--- src/rtl/alu4_pkg.sv ---
// Shared definitions for the small ALU/divider blocks.
//   state_t       : FSM state encoding used by div4_seq (IDLE=0, RUN=1, DONE=2)
//   DEFAULT_WIDTH : default operand width in bits
package alu4_pkg;

    localparam int DEFAULT_WIDTH = 4;

    typedef enum logic [1:0] {
        IDLE = 2'd0,
        RUN  = 2'd1,
        DONE = 2'd2
    } state_t;

endpackage

--- src/rtl/sub_borrow.sv ---
// Combinational ripple-borrow subtractor: difference = a - b.
// Ports:
//   a, b        : W-bit unsigned operands
//   difference  : W-bit result (modulo 2^W)
//   borrow_out  : high when a < b
module sub_borrow #(
    parameter int W = 5
) (
    input  logic [W-1:0] a,
    input  logic [W-1:0] b,
    output logic [W-1:0] difference,
    output logic         borrow_out
);

    logic [W:0] borrow_chain;

    assign borrow_chain[0] = 1'b0;

    genvar gi;
    generate
        for (gi = 0; gi < W; gi++) begin : g_bit
            assign difference[gi]     = a[gi] ^ b[gi] ^ borrow_chain[gi];
            assign borrow_chain[gi+1] = (~a[gi] & b[gi]) |
                                        (~(a[gi] ^ b[gi]) & borrow_chain[gi]);
        end
    endgenerate

    assign borrow_out = borrow_chain[W];

endmodule

--- src/rtl/div4_seq.sv ---
// Sequential restoring divider, one quotient bit per clock, MSB first.
// Ports:
//   clk          : clock, rising edge
//   rst_n        : asynchronous reset, active low
//   start        : begin a division (accepted in IDLE or DONE only)
//   dividend     : unsigned dividend, sampled when start is accepted
//   divisor      : unsigned divisor, sampled when start is accepted
//   busy         : high while the division is running (start ignored)
//   done         : one-cycle pulse, results valid
//   quotient     : unsigned quotient
//   remainder    : unsigned remainder
//   div_by_zero  : last accepted division had a zero divisor
// WIDTH must be at least 2.
module div4_seq
    import alu4_pkg::*;
#(
    parameter int WIDTH = DEFAULT_WIDTH
) (
    input  logic             clk,
    input  logic             rst_n,
    input  logic             start,
    input  logic [WIDTH-1:0] dividend,
    input  logic [WIDTH-1:0] divisor,
    output logic             busy,
    output logic             done,
    output logic [WIDTH-1:0] quotient,
    output logic [WIDTH-1:0] remainder,
    output logic             div_by_zero
);

    localparam int CW = $clog2(WIDTH + 1);

    state_t           state_reg;
    logic [CW-1:0]    cnt_reg;
    logic [WIDTH-1:0] dvd_reg;   // dividend bits still to be shifted in, MSB first
    logic [WIDTH-1:0] dvs_reg;
    logic [WIDTH-1:0] rem_reg;   // working partial remainder
    logic [WIDTH-1:0] quo_reg;   // working quotient

    logic [WIDTH:0]   partial;
    logic [WIDTH:0]   diff;
    logic             borrow;
    logic [WIDTH-1:0] rem_step;
    logic [WIDTH-1:0] quo_step;
    logic             unused_diff_msb;

    // Shift the next dividend bit into the partial remainder, then trial-subtract.
    assign partial = {rem_reg, dvd_reg[WIDTH-1]};

    sub_borrow #(
        .W(WIDTH + 1)
    ) u_sub (
        .a          (partial),
        .b          ({1'b0, dvs_reg}),
        .difference (diff),
        .borrow_out (borrow)
    );

    // partial < 2*divisor, so a successful subtract always fits in WIDTH bits
    // and the difference MSB is zero.
    assign unused_diff_msb = diff[WIDTH];
    assign rem_step        = borrow ? partial[WIDTH-1:0] : diff[WIDTH-1:0];
    assign quo_step        = {quo_reg[WIDTH-2:0], ~borrow};

    always_ff @(posedge clk or negedge rst_n) begin
        if (!rst_n) begin
            state_reg   <= IDLE;
            cnt_reg     <= '0;
            dvd_reg     <= '0;
            dvs_reg     <= '0;
            rem_reg     <= '0;
            quo_reg     <= '0;
            busy        <= 1'b0;
            done        <= 1'b0;
            quotient    <= '0;
            remainder   <= '0;
            div_by_zero <= 1'b0;
        end else begin
            case (state_reg)
                IDLE, DONE: begin
                    if (start) begin
                        dvd_reg <= dividend;
                        dvs_reg <= divisor;
                        rem_reg <= '0;
                        quo_reg <= '0;
                        cnt_reg <= '0;
                        if (divisor == '0) begin
                            // Nothing to iterate: report immediately.
                            state_reg   <= DONE;
                            busy        <= 1'b0;
                            done        <= 1'b1;
                            quotient    <= '1;
                            remainder   <= dividend;
                            div_by_zero <= 1'b1;
                        end else begin
                            state_reg   <= RUN;
                            busy        <= 1'b1;
                            done        <= 1'b0;
                            quotient    <= '0;
                            remainder   <= '0;
                            div_by_zero <= 1'b0;
                        end
                    end else begin
                        state_reg <= IDLE;
                        done      <= 1'b0;
                    end
                end

                RUN: begin
                    rem_reg <= rem_step;
                    quo_reg <= quo_step;
                    dvd_reg <= dvd_reg << 1;
                    if (cnt_reg == CW'(WIDTH - 1)) begin
                        // Last bit: publish the results directly from this step.
                        state_reg <= DONE;
                        cnt_reg   <= '0;
                        busy      <= 1'b0;
                        done      <= 1'b1;
                        quotient  <= quo_step;
                        remainder <= rem_step;
                    end else begin
                        cnt_reg <= cnt_reg + CW'(1);
                    end
                end

                default: begin
                    state_reg <= IDLE;
                    busy      <= 1'b0;
                    done      <= 1'b0;
                end
            endcase
        end
    end

endmodule

--- config.mk ---
export PLATFORM = asap7
export DESIGN_NAME = div4_seq
export DESIGN_NICKNAME = d
export VERILOG_FILES = /design/src/rtl/alu4_pkg.sv /design/src/rtl/sub_borrow.sv /design/src/rtl/div4_seq.sv
export SDC_FILE = /design/constraint.sdc
export NUM_CORES = 1
export LEC_CHECK = 0
export BUFFER_PORTS_ARGS = -buffer_cell BUFx4_ASAP7_75t_R
export CAP_MARGIN = 40
export CORE_MARGIN = 2.5
export CORE_UTILIZATION = 52
export CORNER = TC
export CTS_BUF_LIST = BUFx16f_ASAP7_75t_R
export CTS_CLUSTER_DIAMETER = 40
export DETAILED_ROUTE_END_ITERATION = 10
export GPL_TIMING_DRIVEN = 0
export PLACE_DENSITY = 0.88
export SETUP_SLACK_MARGIN = 10.0
export SLEW_MARGIN = 15
export SYNTH_ARGS = -nofsm -noshare
export SYNTH_HDL_FRONTEND = slang
export SYNTH_HIERARCHICAL = 1
export SYNTH_MINIMUM_KEEP_SIZE = 0
export SYNTH_SLANG_ARGS = --single-unit
--- constraint.sdc ---
# times in ps, capacitances in fF
create_clock -name clk -period 350 [get_ports clk]
set_input_delay 17.5 -clock clk [delete_from_list [all_inputs] [get_ports clk]]
set_output_delay 17.5 -clock clk [all_outputs]
set_load 0.5 [all_outputs]
==> Word-level counts from Yosys, hierarchy flattened <==
Cells that the tools add are included.
{ "totals": {"inputBits": 11, "regBits": 31} }
{ "op_classes": {"mux": 29, "add_sub_neg": 1, "n_bitwise": 27, "reduce_logical": 8, "n_eq_ne": 5} }
{ "ops": {"columns": ["cell", "n"], "rows": [
  ["two-way mux 4 bit", 9],
  ["one-hot mux 4 bit (2 select lines)", 4],
  ["one-hot mux 3 bit (2 select lines)", 2],
  ["inverter 1 bit", 9],
  ["AND 1 bit", 8],
  ["bitwise XOR 1 bit", 7],
  ["two-way mux 1 bit", 6],
  ["two-way mux 2 bit", 3],
  ["two-way mux 3 bit", 2],
  ["AND reduction 2 bit", 3],
  ["logical NOT 4 bit", 1],
  ["!= test 2 bit, second input constant", 2],
  ["one-hot mux 1 bit (2 select lines)", 2],
  ["one-hot mux 2 bit (2 select lines)", 1],
  ["adder 3 x 1 -> 3 bit, second input constant", 1],
  ["equality test 3 x 2 -> 1 bit, second input constant", 1],
  ["OR 1 bit", 3],
  ["AND reduction 3 bit", 1],
  ["equality test 2 x 1 -> 1 bit, second input constant", 1],
  ["equality test 2 bit, second input constant", 1],
  ["logical NOT 2 bit", 1],
  ["nonzero test 2 bit", 1],
  ["OR reduction 2 bit", 1]
]} }

==> Logic depth before layout (Yosys ltp) <==
Gate-level depths: netlist of the first run.
{ "logic_depth": {"ltp_word": 12, "ltp_mapped": 15, "depth_no_buf": 15} }

==> Modules after synthesis <==
Netlist of the first run, hierarchy kept.
{ "modules_own_cells": {"columns": ["module", "instances", "area_per_inst_um2", "cells_each", "seq_area_each_um2"], "rows": [
  ["div4_seq", 1, 22.234, 147, 11.372],
  ["sub_borrow", 1, 1.473, 15, 0.000]
]} }

==> Worst setup path before layout of the first run <==
OpenSTA, ideal clock, no wires.
{ "synth_timing": {"kind": "reg-to-reg", "startpoint": "register dvd_reg[3]", "endpoint": "register remainder[0]", "t_arrival_ps": 361.4, "slack_ps": -30.3, "setup_ps": 19.0, "path_stages_with_launch": 16, "path_cell_list": "DFFASRHQNx1 -> INVx1 -> INVx1 -> AND2x2 -> FAx1 -> INVx1 -> FAx1 -> INVx1 -> FAx1 -> INVx1 -> FAx1 -> INVx1 -> INVx1 -> AND2x2 -> OA21x2 -> OA31x2"} }
{ "synth_via": {"elab_chain_len": 12, "word_cells_on_any_way": 13, "cone_classes": "mux: 3; bitwise: 10"} }
{ "synth_lines": {"columns": ["item", "line_no", "rtl"], "rows": [
  ["start: declaration", "div4_seq.sv:35", "logic [WIDTH-1:0] dvd_reg;"],
  ["start signal: assignment", "div4_seq.sv:82", "dvd_reg <= dividend;"],
  ["start signal: assignment", "div4_seq.sv:112", "dvd_reg <= dvd_reg << 1;"],
  ["inverter 1 bit", "sub_borrow.sv:23", "assign borrow_chain[gi+1] = (~a[gi] & b[gi]) |"],
  ["AND 1 bit", "sub_borrow.sv:23", null],
  ["AND 1 bit", "sub_borrow.sv:24", "(~(a[gi] ^ b[gi]) & borrow_chain[gi]);"],
  ["OR 1 bit", "sub_borrow.sv:23", null],
  ["AND 1 bit", "sub_borrow.sv:24", null],
  ["OR 1 bit", "sub_borrow.sv:23", null],
  ["AND 1 bit", "sub_borrow.sv:24", null],
  ["OR 1 bit", "sub_borrow.sv:23", null],
  ["AND 1 bit", "sub_borrow.sv:24", null],
  ["named net borrow", "div4_seq.sv:42", "logic borrow;"],
  ["two-way mux 4 bit", "div4_seq.sv:62", "assign rem_step = borrow ? partial[WIDTH-1:0] : diff[WIDTH-1:0];"],
  ["two-way mux 4 bit", "div4_seq.sv:113", "if (cnt_reg == CW'(WIDTH - 1)) begin"],
  ["one-hot mux 4 bit (2 select lines)", "div4_seq.sv:79", "case (state_reg)"],
  ["end signal: assignment", "div4_seq.sv:93", "remainder <= dividend;"],
  ["end signal: assignment", "div4_seq.sv:120", "remainder <= rem_step;"],
  ["end: declaration", "div4_seq.sv:27", "output logic [WIDTH-1:0] remainder,"]
]} }
The timed path passes the listed nets, and every way through them passes these cells. The select of a mux whose other input is x is not followed.
A chain may end at the register's enable or synchronous reset.

==> Worst setup path after layout of the first run <==
{ "layout_timing": {"startpoint": "register dvd_reg[3]", "endpoint": "register remainder[1]"} }
The elaborated chain is that of the path after synthesis.

==> results of run 1 <==
-- logic make-up after synthesis --
| logic type | synth area share [%] |
|---|---|
| simple gates | 15.4 |
| fa+ha+maj | 3.44 |
| compound gates | 21.7 |
| flops | 48.0 |
| buf+inv | 9.72 |
| xor+xnor | 1.41 |
| other cells | 0.369 |
-- power breakdown --
group | internal [mW] | total, mW | switching [mW]
Combinational | 0.177 | 0.337 | 0.161
Sequential | 0.157 | 0.179 | 0.0221
Clock | 0.100 | 0.143 | 0.0432
Total | 0.434 | 0.660 | 0.226
-- cells in the mapped netlist (all sizes together) --
cell	number
OAI22	4
OAI21	4
NOR2	4
AND2	17
XOR2	1
OA21	9
OR3	8
INV	35
AND4	1
TIEHI	1
AO32	6
DFFASRHQN	30
AOI211	1
TIELO	1
NAND2	4
XNOR2	1
AOI21	1
OR4	1
BUF	5
FA	4
OA31	4
OR2	1
AO21	15
AND3	4
-- cell type report --
type / count / area share (%)
buffer: 5 / 2.19
sequential: 30 / 37.2
multi-input combinational: 90 / 32.7
inverter: 35 / 5.53
clock buffer: 5 / 5.25
clock inverter: 3 / 0.525
tap: 48 / 4.58
timing repair buffer: 23 / 7.58
tie: 31 / 4.43
-- worst min-delay path by stage --
stage,to,slack (ps),depth (start not counted)
final,rem_reg[3],8,2
after global routing,rem_reg[3],9,2
after floorplan,busy,-4,0
after global placement,rem_reg[3],33,1
after CTS,rem_reg[3],8,2
after detailed placement,rem_reg[3],34,1
-- placed cells by master, fill, tap and decap left out --
cell         netlist  final
OAI22x1            4      4
AND3x1             4      4
AND4x1             1      1
NOR2x2             1      1
BUFx6f             1      1
AOI211x1           1      1
BUFx4f             0      1
BUFx4              0     20
OA21x2             9      9
FAx1               4      4
AO21x1            15     15
INVx1             34     31
NOR2x1             3      3
AND2x2            17     16
OR4x1              1      1
AO32x1             6      6
OA31x2             4      4
NAND2x1            3      3
INVx2              0      6
AND2x4             0      1
DFFASRHQNx1       30     30
OR3x1              8      8
OR2x2              1      1
NAND2x2            1      1
TIEHIx1            1     30
INVx8              1      1
BUFx3              3      4
TIELOx1            1      1
BUFx2              0      1
AOI21x1            1      1
BUFx12f            1      1
XNOR2x2            1      1
OAI21x1            4      4
XOR2x1             1      1
BUFx16f            0      5
-- timing repair --
| item | 4_1_cts | 5_1_grt |
|---|---|---|
| hold buffers | 1 | 0 |
| hold endpoints to repair | 30 | 0 |
| setup endpoints to repair | 9 | 10 |
| resized for setup | 3 | 2 |
| gates cloned | 0 | 0 |
| pin swaps | 4 | 3 |
| setup buffers | 2 | 0 |
-- per-stage QoR --
| stage | instances | setup WS, ps | power (mW) | utilization [%] | setup TNS [ps] |
|---|---|---|---|---|---|
| global placement | 259 | -41.2 | 0.502 | 65.5 | -274 |
| finish | 270 | -12.5 | 0.660 | 70.5 | -89.1 |
| floorplan | 191 | -27.0 | 0.448 | - | -158 |
| CTS | 270 | -17.2 | 0.662 | 70.3 | -125 |
| detailed placement | 259 | -45.5 | 0.507 | 65.5 | -312 |
| global route | 270 | -28.3 | 0.688 | 70.5 | -215 |
-- routing by layer --
| metal | share of wire [%] | track usage, % | wire (microns) | vias to the layer above |
|---|---|---|---|---|
| M5 | 1.7 | 1.16 | 7 | 0 |
| M7 | 0 | 0 | 0 | - |
| M1 | - | - | - | 601 |
| M6 | 0 | 0 | 0 | 0 |
| M3 | 46 | 6.97 | 191 | 80 |
| M2 | 39 | 9.06 | 164 | 841 |
| M4 | 13 | 2.30 | 54 | 9 |
==> load_flow_metrics.sql, run 1 <==
INSERT INTO impl_metrics (metric_group, metric, value, unit) VALUES
('status', 'status', 'finished, violations left', ''),
('status', 'violations_in_the_final_reports', 'negative setup slack', ''),
('timing', 'setup_slack', '-12.5', 'ps'),
('run', 'max-cap-violations', '0', ''),
('floorplan', 'chipHeight', '11.8', 'microns'),
('placed_design', 'hpwl', '319', 'microns'),
('layout', 'ff_latch_area', '11.4', 'sq um'),
('placed_design', 'buffer_ports.inserted', '20', ''),
('timing', 'final-setup-viol-count', '8', ''),
('layout', 'layout.filler_cells', '210', ''),
('clock_tree', 'cts_sinks', '30', ''),
('layout', 'flow.area_growth_from_synthesis', '29.0', '%'),
('synth', 'leading_post_synthesis_cells_by_cell_area', 'DFFASRHQNx1 (48%), AND2x2 (6.3%), INVx1 (6.3%)', ''),
('timing', 'hold_viol', '0', ''),
('layout', 'post_route_cells_drive_above_1_share', '33.3', '%'),
('pwr', 'peakVddDrop', '4820', 'uV'),
('synth', 'synth.distinct_cells', '29', ''),
('worst_setup_path', 'worst-setup-path-type', 'flop to flop', ''),
('synth', 'synth_sequential_area_ratio', '48.0', '%'),
('timing', 'worst_hold_slack', '7.99', 'ps'),
('worst_setup_path', 'cp_data_required_time', '382', 'ps'),
('worst_setup_path', 'worstPathCellList', 'INVx2 -> INVx2 -> AND2x4 -> FAx1 -> INVx1 -> FAx1 -> INVx1 -> FAx1 -> INVx1 -> FAx1 -> INVx2 -> BUFx4f -> AND2x2 -> OA21x2 -> OA31x2', ''),
('floorplan', 'die_area', '138', 'sq um'),
('synth', 'yosys_warnings', '33', ''),
('worst_setup_path', 'cp-end-kind', 'flop', ''),
('drt', 'final_antenna_net_count', '0', ''),
('pwr', 'powerDensity', '21600', 'nW/um^2'),
('synth', 'synthCells', '162', ''),
('synth', 'synth_top_cell_area_share', '48.0', '%'),
('timing', 'timing.final.crit_period', '363', 'ps'),
('floorplan', 'cell_rows', '24', ''),
('layout', 'count_of_antenna_diodes_in_the_layout', '0', ''),
('clock_tree', 'tritoncts.num_buffers', '5', ''),
('worst_setup_path', 'critPathMaxFanout', '6', ''),
('placed_design', 'gpl.final_weighted_congestion', '0.509', ''),
('clock_tree', 'tritoncts_clock_tree', 'done', ''),
('timing', 'timing.slew.headroom', '77.1', '%'),
('clock_tree', 'htreeDepth', '2', ''),
('worst_setup_path', 'cp_most_frequent_cell', 'FAx1', ''),
('timing', 'final_max_slew_viol_count', '0', ''),
('worst_hold_path', 'hp-class', 'input port to asynchronous set/reset pin', ''),
('layout', 'final_nets', '236', ''),
('worst_setup_path', 'crit_cells', '15', ''),
('worst_setup_path', 'cpLargestDelayFamily', 'buffers and inverters', ''),
('timing', 'finalCritPeriodShare', '104', '%'),
('floorplan', 'floorplan.io_pins', '22', ''),
('worst_setup_path', 'worst_r2r_path_depth', '15', ''),
('drt', 'drc_errors', '0', ''),
('timing', 'worst_clock_skew', '1.95', 'ps'),
('worst_setup_path', 'crit_path_top_delay_cell', 'DFFASRHQNx1', ''),
('global_route', 'number_of_global_route_vias_before_repair', '1415', ''),
('drt', 'drt_first_pass_iters', '2', ''),
('worst_setup_path', 'crit_buf_inv', '7', ''),
('timing', 'least_margin_pin_slew', '73.3', 'ps'),
('floorplan', 'start_util', '54.6', '%'),
('clock_tree', 'cts-root-to-sink-buffers', '2', ''),
('placed_design', 'placement.cell_area', '28.4', 'sq um'),
('drt', 'drt_wl_total', '418', 'microns'),
('worst_setup_path', 'critical_path.startpoint', 'dvd_reg[3]', ''),
('synth', 'syn-cell-area', '23.7', 'sq um'),
('synth', 'avgSynthCellArea', '0.146', 'sq um'),
('timing', 'grt_setup_unrepaired', 'true', ''),
('worst_setup_path', 'rr_endpoint', 'remainder[1]', ''),
('global_route', 'grt_start_max_net_pins', '31', ''),
('clock_tree', 'ctsRootBufferMaster', 'BUFx16f', ''),
('synth', 'number_of_synthesized_register_bits', '30', ''),
('drt', 'initialDrtViolationCount', '14', ''),
('drt', 'wire_per_inst', '1.55', 'microns'),
('drt', 'via_count', '1531', ''),
('global_route', 'track_usage', '3.96', '%'),
('layout', 'multi_input_area', '10.0', 'sq um');
No activity file was read; power rests on OpenSTA's default activity.
==> run 2, diff against run 1 <==
Settings changed: CORE_ASPECT_RATIO from default to 0.9.
==> run 2 against run 1 <==
The run still ends with negative setup slack unresolved; setup slack worse by 7.8 ps; sequential power hardly changed; combinational power is 7.7% higher.
==> load_flow_metrics.sql, run 2 (same netlist as run 1, synthesis figures left out) <==
INSERT INTO impl_metrics (metric_group, metric, value, unit) VALUES
('status', 'status', 'finished, violations left', ''),
('status', 'violations_in_the_final_reports', 'negative setup slack', ''),
('clock_tree', 'tritoncts.num_buffers', '5', ''),
('run', 'max-cap-violations', '0', ''),
('worst_setup_path', 'timing.critical_path.from_type', 'flop', ''),
('timing', 'final-setup-viol-count', '10', ''),
('clock_tree', 'htreeDepth', '2', ''),
('worst_hold_path', 'hp-class', 'input port to asynchronous set/reset pin', ''),
('worst_setup_path', 'cp_data_required_time', '370', 'ps'),
('floorplan', 'cell_rows', '22', ''),
('worst_setup_path', 'worst-setup-path-type', 'flop to flop', ''),
('placed_design', 'buffer_ports.inserted', '20', ''),
('clock_tree', 'ctsRootBufferMaster', 'BUFx16f', ''),
('drt', 'drt_first_pass_iters', '2', ''),
('placed_design', 'gpl.final_weighted_congestion', '0.510', ''),
('worst_setup_path', 'crit_path_max_incr_delay', '60', 'ps'),
('timing', 'finalCritPeriodShare', '106', '%'),
('timing', 'worst_clock_skew', '3.43', 'ps'),
('clock_tree', 'cts-root-to-sink-buffers', '2', ''),
('layout', 'flow.area_growth_from_synthesis', '31.0', '%'),
('timing', 'setup_slack', '-20.3', 'ps'),
('layout', 'final_nets', '239', ''),
('timing', 'hold_viol', '0', ''),
('global_route', 'grt_first_pass_wirelength', '744', 'microns'),
('global_route', 'track_usage', '4.13', '%'),
('pwr', 'power.share.clock', '21.2', '%'),
('drt', 'wire_per_inst', '1.67', 'microns'),
('timing', 'final_max_slew_viol_count', '0', ''),
('timing', 'timing.slew.headroom', '77.5', '%'),
('floorplan', 'chipWidth', '12.1', 'microns'),
('floorplan', 'floorplan.io_pins', '22', ''),
('drt', 'final_antenna_net_count', '0', ''),
('pwr', 'leakage_power', '22.7', 'nW'),
('layout', 'most-common-layout-cells', 'INVx1 (30), DFFASRHQNx1 (30), TIEHIx1 (30), BUFx4 (20), AO21x1 (15)', ''),
('global_route', 'grt_start_max_net_pins', '31', ''),
('drt', 'initialDrtViolationCount', '32', ''),
('worst_setup_path', 'crit_path_top_delay_cell', 'DFFASRHQNx1', ''),
('clock_tree', 'tritoncts_clock_tree', 'done', ''),
('clock_tree', 'insertion_delay', '40', 'ps'),
('drt', 'via_count', '1596', ''),
('clock_tree', 'clk_pin_slew_worst_paths', '9', 'ps'),
('clock_tree', 'cts_sinks', '30', ''),
('drt', 'via_per_inst', '5.93', ''),
('pwr', 'internal-power', '451', 'uW'),
('timing', 'max_clock_freq', '2.70', 'GHz'),
('layout', 'count_of_antenna_diodes_in_the_layout', '0', ''),
('pwr', 'powerDensity', '22100', 'nW/um^2'),
('global_route', 'number_of_global_route_vias_before_repair', '1500', ''),
('floorplan', 'fp.coreArea', '42.0', 'sq um'),
('worst_setup_path', 'crit_buf_inv', '7', ''),
('timing', 'finalSetupTns', '-132', 'ps'),
('drt', 'drc_errors', '0', ''),
('pwr', 'peakVddDrop', '8460', 'uV'),
('placed_design', 'hpwl', '334', 'microns'),
('timing', 'least_margin_pin_slew', '72.0', 'ps'),
('placed_design', 'dp_slack', '-50.2', 'ps'),
('worst_setup_path', 'cp-end-kind', 'flop', ''),
('drt', 'drt_wl_total', '449', 'microns'),
('pwr', 'pwr-share-comb', '52.8', '%'),
('floorplan', 'die_area', '138', 'sq um'),
('worst_setup_path', 'cpLargestDelayFamily', 'buffers and inverters', ''),
('timing', 'grt_setup_unrepaired', 'true', ''),
('worst_setup_path', 'critPathMaxFanout', '4', ''),
('floorplan', 'chipHeight', '11.4', 'microns'),
('pwr', 'power.share.sequential', '26.1', '%'),
('pwr', 'p_switching', '237', 'uW'),
('pwr', 'netSwitchingFraction', '34.5', '%'),
('worst_setup_path', 'cp.arrival', '390', 'ps'),
('worst_setup_path', 'worstPathCellList', 'INVx2 -> INVx1 -> AND2x2 -> FAx1 -> INVx1 -> FAx1 -> INVx1 -> FAx1 -> INVx1 -> FAx1 -> INVx2 -> INVx2 -> AND2x2 -> OA21x2 -> OA31x2', ''),
('global_route', 'global_route.overflow_total', '0', ''),
('timing', 'timing.final.crit_period', '370', 'ps'),
('layout', 'post_route_cells_drive_above_1_share', '34.7', '%'),
('floorplan', 'start_util', '56.4', '%');
## run 2: timing repair
item,CTS,global route
setup buffers,4,1
hold endpoints to repair,30,0
endpoints found under the setup margin,9,10
resized for setup,9,1
hold buffers,1,0
pin swaps,2,1
## run 2: power groups by stage
stage                     sequential, mW  clock, mW  combinational (mW)
after global placement             0.179          0               0.323
after global routing               0.181      0.150               0.381
final                              0.179      0.145               0.363
after CTS                          0.179      0.147               0.359
after floorplan                    0.178          0               0.271
after detailed placement           0.180          0               0.328
## run 2: metal layers
| metal | track usage, % | share of wire (%) | routed length [microns] | up-vias |
|---|---|---|---|---|
| M6 | 0 | 0 | 0 | 0 |
| M4 | 2.47 | 15 | 67 | 11 |
| M7 | 0 | 0 | 0 | - |
| M2 | 9.20 | 38 | 172 | 866 |
| M3 | 7.30 | 44 | 198 | 113 |
| M1 | - | - | - | 606 |
| M5 | 1.33 | 2.4 | 11 | 0 |
## run 2: layout make-up
type	count	area [sq um]
Buffer	5	0.671
Clock buffer	5	1.60
Clock inverter	3	0.175
Fill cell	220	11.0
Inverter	35	1.69
Multi-Input combinational cell	90	10.2
Sequential cell	30	11.4
Tap cell	44	1.28
Tie cell	31	1.36
Timing Repair Buffer	26	2.73
## run 2: final timing paths
path                                 to  cells after the start  startpoint  slack (ps)
hold / removal             remainder[3]                      2       rst_n           7
max in group asynchronous    cnt_reg[1]                      2       rst_n         322
hold reg to reg              quo_reg[2]                      1  quo_reg[2]          58
setup reg to reg           remainder[0]                     15  dvd_reg[3]         -20
min in group clk           state_reg[0]                      2       start          12
setup / recovery           remainder[0]                     15  dvd_reg[3]         -20
## run 2: through the flow
stage | std cells | area [sq um] | util, % | hold WS (ps) | total power [mW]
global placement | 255 | 28.3 | 67.4 | 33.0 | 0.502
global route | 269 | 31.1 | 73.9 | 9.02 | 0.713
detailed placement | 255 | 28.3 | 67.4 | 33.9 | 0.509
finish | 269 | 31.1 | 73.9 | 7.24 | 0.688
floorplan | 191 | 25.0 | - | -3.66 | 0.448
CTS | 268 | 31.0 | 73.7 | 7.81 | 0.685
==> run 3, diff against run 2 <==
Settings changed: GPL_ROUTABILITY_DRIVEN from default to 0, MAX_ROUTING_LAYER from default to M5, SKIP_CTS_REPAIR_TIMING from default to 1.
==> run 3 against run 2 <==
The run still ends with negative setup slack unresolved; non-clock buffer count is 4 lower; first-iteration DRC count decreased by 25%; fmax down 0.65%; cell count shrank 1.5%; sequential power about the same; routed wire length fell by 4.9%; register-to-register slack got worse by 2 ps; combinational power shrank 8.3%; die area did not move; sequential share of layout area rose by 0.90 points; critical path depth unchanged; critical path type unchanged; largest power group unchanged.
==> load_flow_metrics.sql, run 3 (same netlist as run 1, synthesis figures left out) <==
INSERT INTO impl_metrics (metric_group, metric, value, unit) VALUES
('timing', 'setup_slack', '-22.7', 'ps'),
('timing', 'final-setup-viol-count', '9', ''),
('timing', 'timing.slew.headroom', '77.6', '%'),
('worst_setup_path', 'crit_buf_inv', '7', ''),
('placed_design', 'placedCellCount', '255', ''),
('placed_design', 'buffer_ports.inserted', '20', ''),
('timing', 'worst_clock_skew', '3.22', 'ps'),
('clock_tree', 'clk_pin_slew_worst_paths', '9', 'ps'),
('placed_design', 'hpwl', '334', 'microns'),
('drt', 'via_per_inst', '5.79', ''),
('clock_tree', 'cts-root-to-sink-buffers', '2', ''),
('worst_setup_path', 'crit_path_top_delay_cell', 'DFFASRHQNx1', ''),
('layout', 'postLayoutCoreUtil', '72.1', '%'),
('timing', 'finalCritPeriodShare', '106', '%'),
('layout', 'stdcell_area', '30.3', 'sq um'),
('global_route', 'global_route.overflow_total', '0', ''),
('pwr', 'total_power', '657', 'uW'),
('status', 'violations_in_the_final_reports', 'negative setup slack', ''),
('pwr', 'leakage_power', '21.5', 'nW'),
('global_route', 'track_usage', '5.11', '%'),
('global_route', 'number_of_global_route_vias_before_repair', '1447', ''),
('layout', 'layout.cells.most_common', 'INVx1', ''),
('global_route', 'grt_start_max_net_pins', '31', ''),
('drt', 'via_count', '1535', ''),
('layout', 'final_nets', '235', ''),
('floorplan', 'start_util', '56.4', '%'),
('worst_setup_path', 'crit_path_max_incr_delay', '60', 'ps'),
('floorplan', 'fp.coreArea', '42.0', 'sq um'),
('floorplan', 'chipWidth', '12.1', 'microns'),
('worst_setup_path', 'timing.critical_path.from_type', 'flop', ''),
('layout', 'most-common-layout-cells', 'INVx1 (31), DFFASRHQNx1 (30), TIEHIx1 (30), BUFx4 (20), AND2x2 (17)', ''),
('worst_setup_path', 'cp.arrival', '404', 'ps'),
('pwr', 'power.share.sequential', '27.2', '%'),
('clock_tree', 'htreeDepth', '2', ''),
('drt', 'final_antenna_net_count', '0', ''),
('layout', 'count_of_antenna_diodes_in_the_layout', '0', ''),
('pwr', 'p_switching', '226', 'uW'),
('timing', 'final_max_slew_viol_count', '0', ''),
('pwr', 'internal-power', '431', 'uW'),
('drt', 'drc_errors', '0', ''),
('timing', 'grt_setup_unrepaired', 'true', ''),
('worst_setup_path', 'worst-setup-path-type', 'flop to flop', ''),
('clock_tree', 'cts_sinks', '30', ''),
('floorplan', 'cell_rows', '22', ''),
('drt', 'initialDrtViolationCount', '24', ''),
('worst_setup_path', 'crit_cells', '15', ''),
('pwr', 'netSwitchingFraction', '34.4', '%'),
('drt', 'drt_wl_total', '427', 'microns'),
('layout', 'post_route_cells_drive_above_1_share', '33.0', '%'),
('timing', 'least_margin_pin_slew', '71.8', 'ps'),
('floorplan', 'floorplan.io_pins', '22', ''),
('layout', 'final_cell_count_no_fill', '265', ''),
('clock_tree', 'ctsRootBufferMaster', 'BUFx16f', ''),
('worst_setup_path', 'critPathMaxFanout', '6', ''),
('global_route', 'grt_first_pass_wirelength', '703', 'microns'),
('pwr', 'peakVddDrop', '8020', 'uV'),
('clock_tree', 'tritoncts.num_buffers', '5', ''),
('clock_tree', 'tritoncts_clock_tree', 'done', ''),
('pwr', 'powerDensity', '21700', 'nW/um^2'),
('drt', 'wire_per_inst', '1.61', 'microns'),
('floorplan', 'chipHeight', '11.4', 'microns'),
('worst_setup_path', 'worstPathCellList', 'INVx2 -> INVx1 -> AND2x2 -> FAx1 -> INVx1 -> FAx1 -> INVx1 -> FAx1 -> INVx1 -> FAx1 -> INVx2 -> BUFx4f -> AND2x2 -> OA21x2 -> OA31x2', ''),
('worst_setup_path', 'worst_r2r_path_depth', '15', ''),
('clock_tree', 'insertion_delay', '40', 'ps'),
('timing', 'hold_viol', '0', ''),
('timing', 'max_clock_freq', '2.68', 'GHz'),
('worst_setup_path', 'cp-end-kind', 'flop', ''),
('floorplan', 'die_area', '138', 'sq um'),
('drt', 'm4_length', '63', 'microns'),
('pwr', 'pwr-share-comb', '50.7', '%'),
('pwr', 'power.share.clock', '22.1', '%'),
('drt', 'drt-m2-wl', '167', 'microns'),
('worst_hold_path', 'hp-class', 'input port to asynchronous set/reset pin', ''),
('worst_setup_path', 'cpLargestDelayFamily', 'buffers and inverters', ''),
('status', 'status', 'finished, violations left', ''),
('drt', 'drt_first_pass_iters', '2', ''),
('timing', 'timing.final.crit_period', '373', 'ps'),
('worst_setup_path', 'cp_data_required_time', '382', 'ps'),
('drt', 'm3_wirelength', '186', 'microns'),
('run', 'max-cap-violations', '0', ''),
('placed_design', 'placement.cell_area', '28.3', 'sq um'),
('layout', 'flow.area_growth_from_synthesis', '27.9', '%');
[run 3: changes by cell type in the layout (fill, tap and decap cells not counted)]
| cell | delta |
|---|---|
| AND2x2 | +4 |
| AND2x4 | -4 |
| BUFx3 | -2 |
| BUFx4f | +1 |
| BUFx6f | -3 |
| INVx1 | +1 |
| INVx2 | -1 |
[run 3: power groups by stage]
| stage | clock network (mW) | logic (mW) | registers, mW |
|---|---|---|---|
| final | 0.145 | 0.333 | 0.179 |
| after global routing | 0.150 | 0.352 | 0.181 |
| after CTS | 0.147 | 0.329 | 0.179 |
| after detailed placement | 0 | 0.328 | 0.180 |
| after global placement | 0 | 0.323 | 0.179 |
| after floorplan | 0 | 0.271 | 0.178 |
[run 3: path summary, 6_finish.rpt]
path | startpoint | to | slack [ps]
max in group asynchronous | rst_n | cnt_reg[1] | 323
min in group clk | start | state_reg[0] | 12
min | rst_n | remainder[3] | 8
min reg2reg | quo_reg[2] | quo_reg[2] | 59
max | dvd_reg[3] | remainder[3] | -23
max reg2reg | dvd_reg[3] | remainder[3] | -23
[run 3: routing by layer]
layer  vias to the layer above  GRT usage, %  part of all wire [%]
M7                           -             -                     0
M6                           0             -                     0
M5                           0          1.27                   2.3
M4                          11          2.70                    15
M3                          84          6.76                    44
M2                         842          8.63                    39
M1                         598             -                     -
[run 3: area by class of cell]
class	instances	area (sq um)
clock buffers	5	1.60
multi-input cells	90	9.94
repair buffers	22	2.23
clock inverters	3	0.175
tie cells	31	1.36
fillers	225	11.7
flip-flops and latches	30	11.4
plain buffers	5	0.671
well taps	44	1.28
inverters	35	1.68
[run 3: metrics by stage]
stage | TNS (ps) | hold WS [ps] | worst slack (ps)
2_1_floorplan | -158 | -3.66 | -27.0
3_3_place_gp | -272 | 33.0 | -41.0
3_5_place_dp | -350 | 33.9 | -50.2
4_1_cts | -370 | -7.46 | -53.6
5_1_grt | -289 | 9.05 | -36.6
6_report | -171 | 7.72 | -22.7
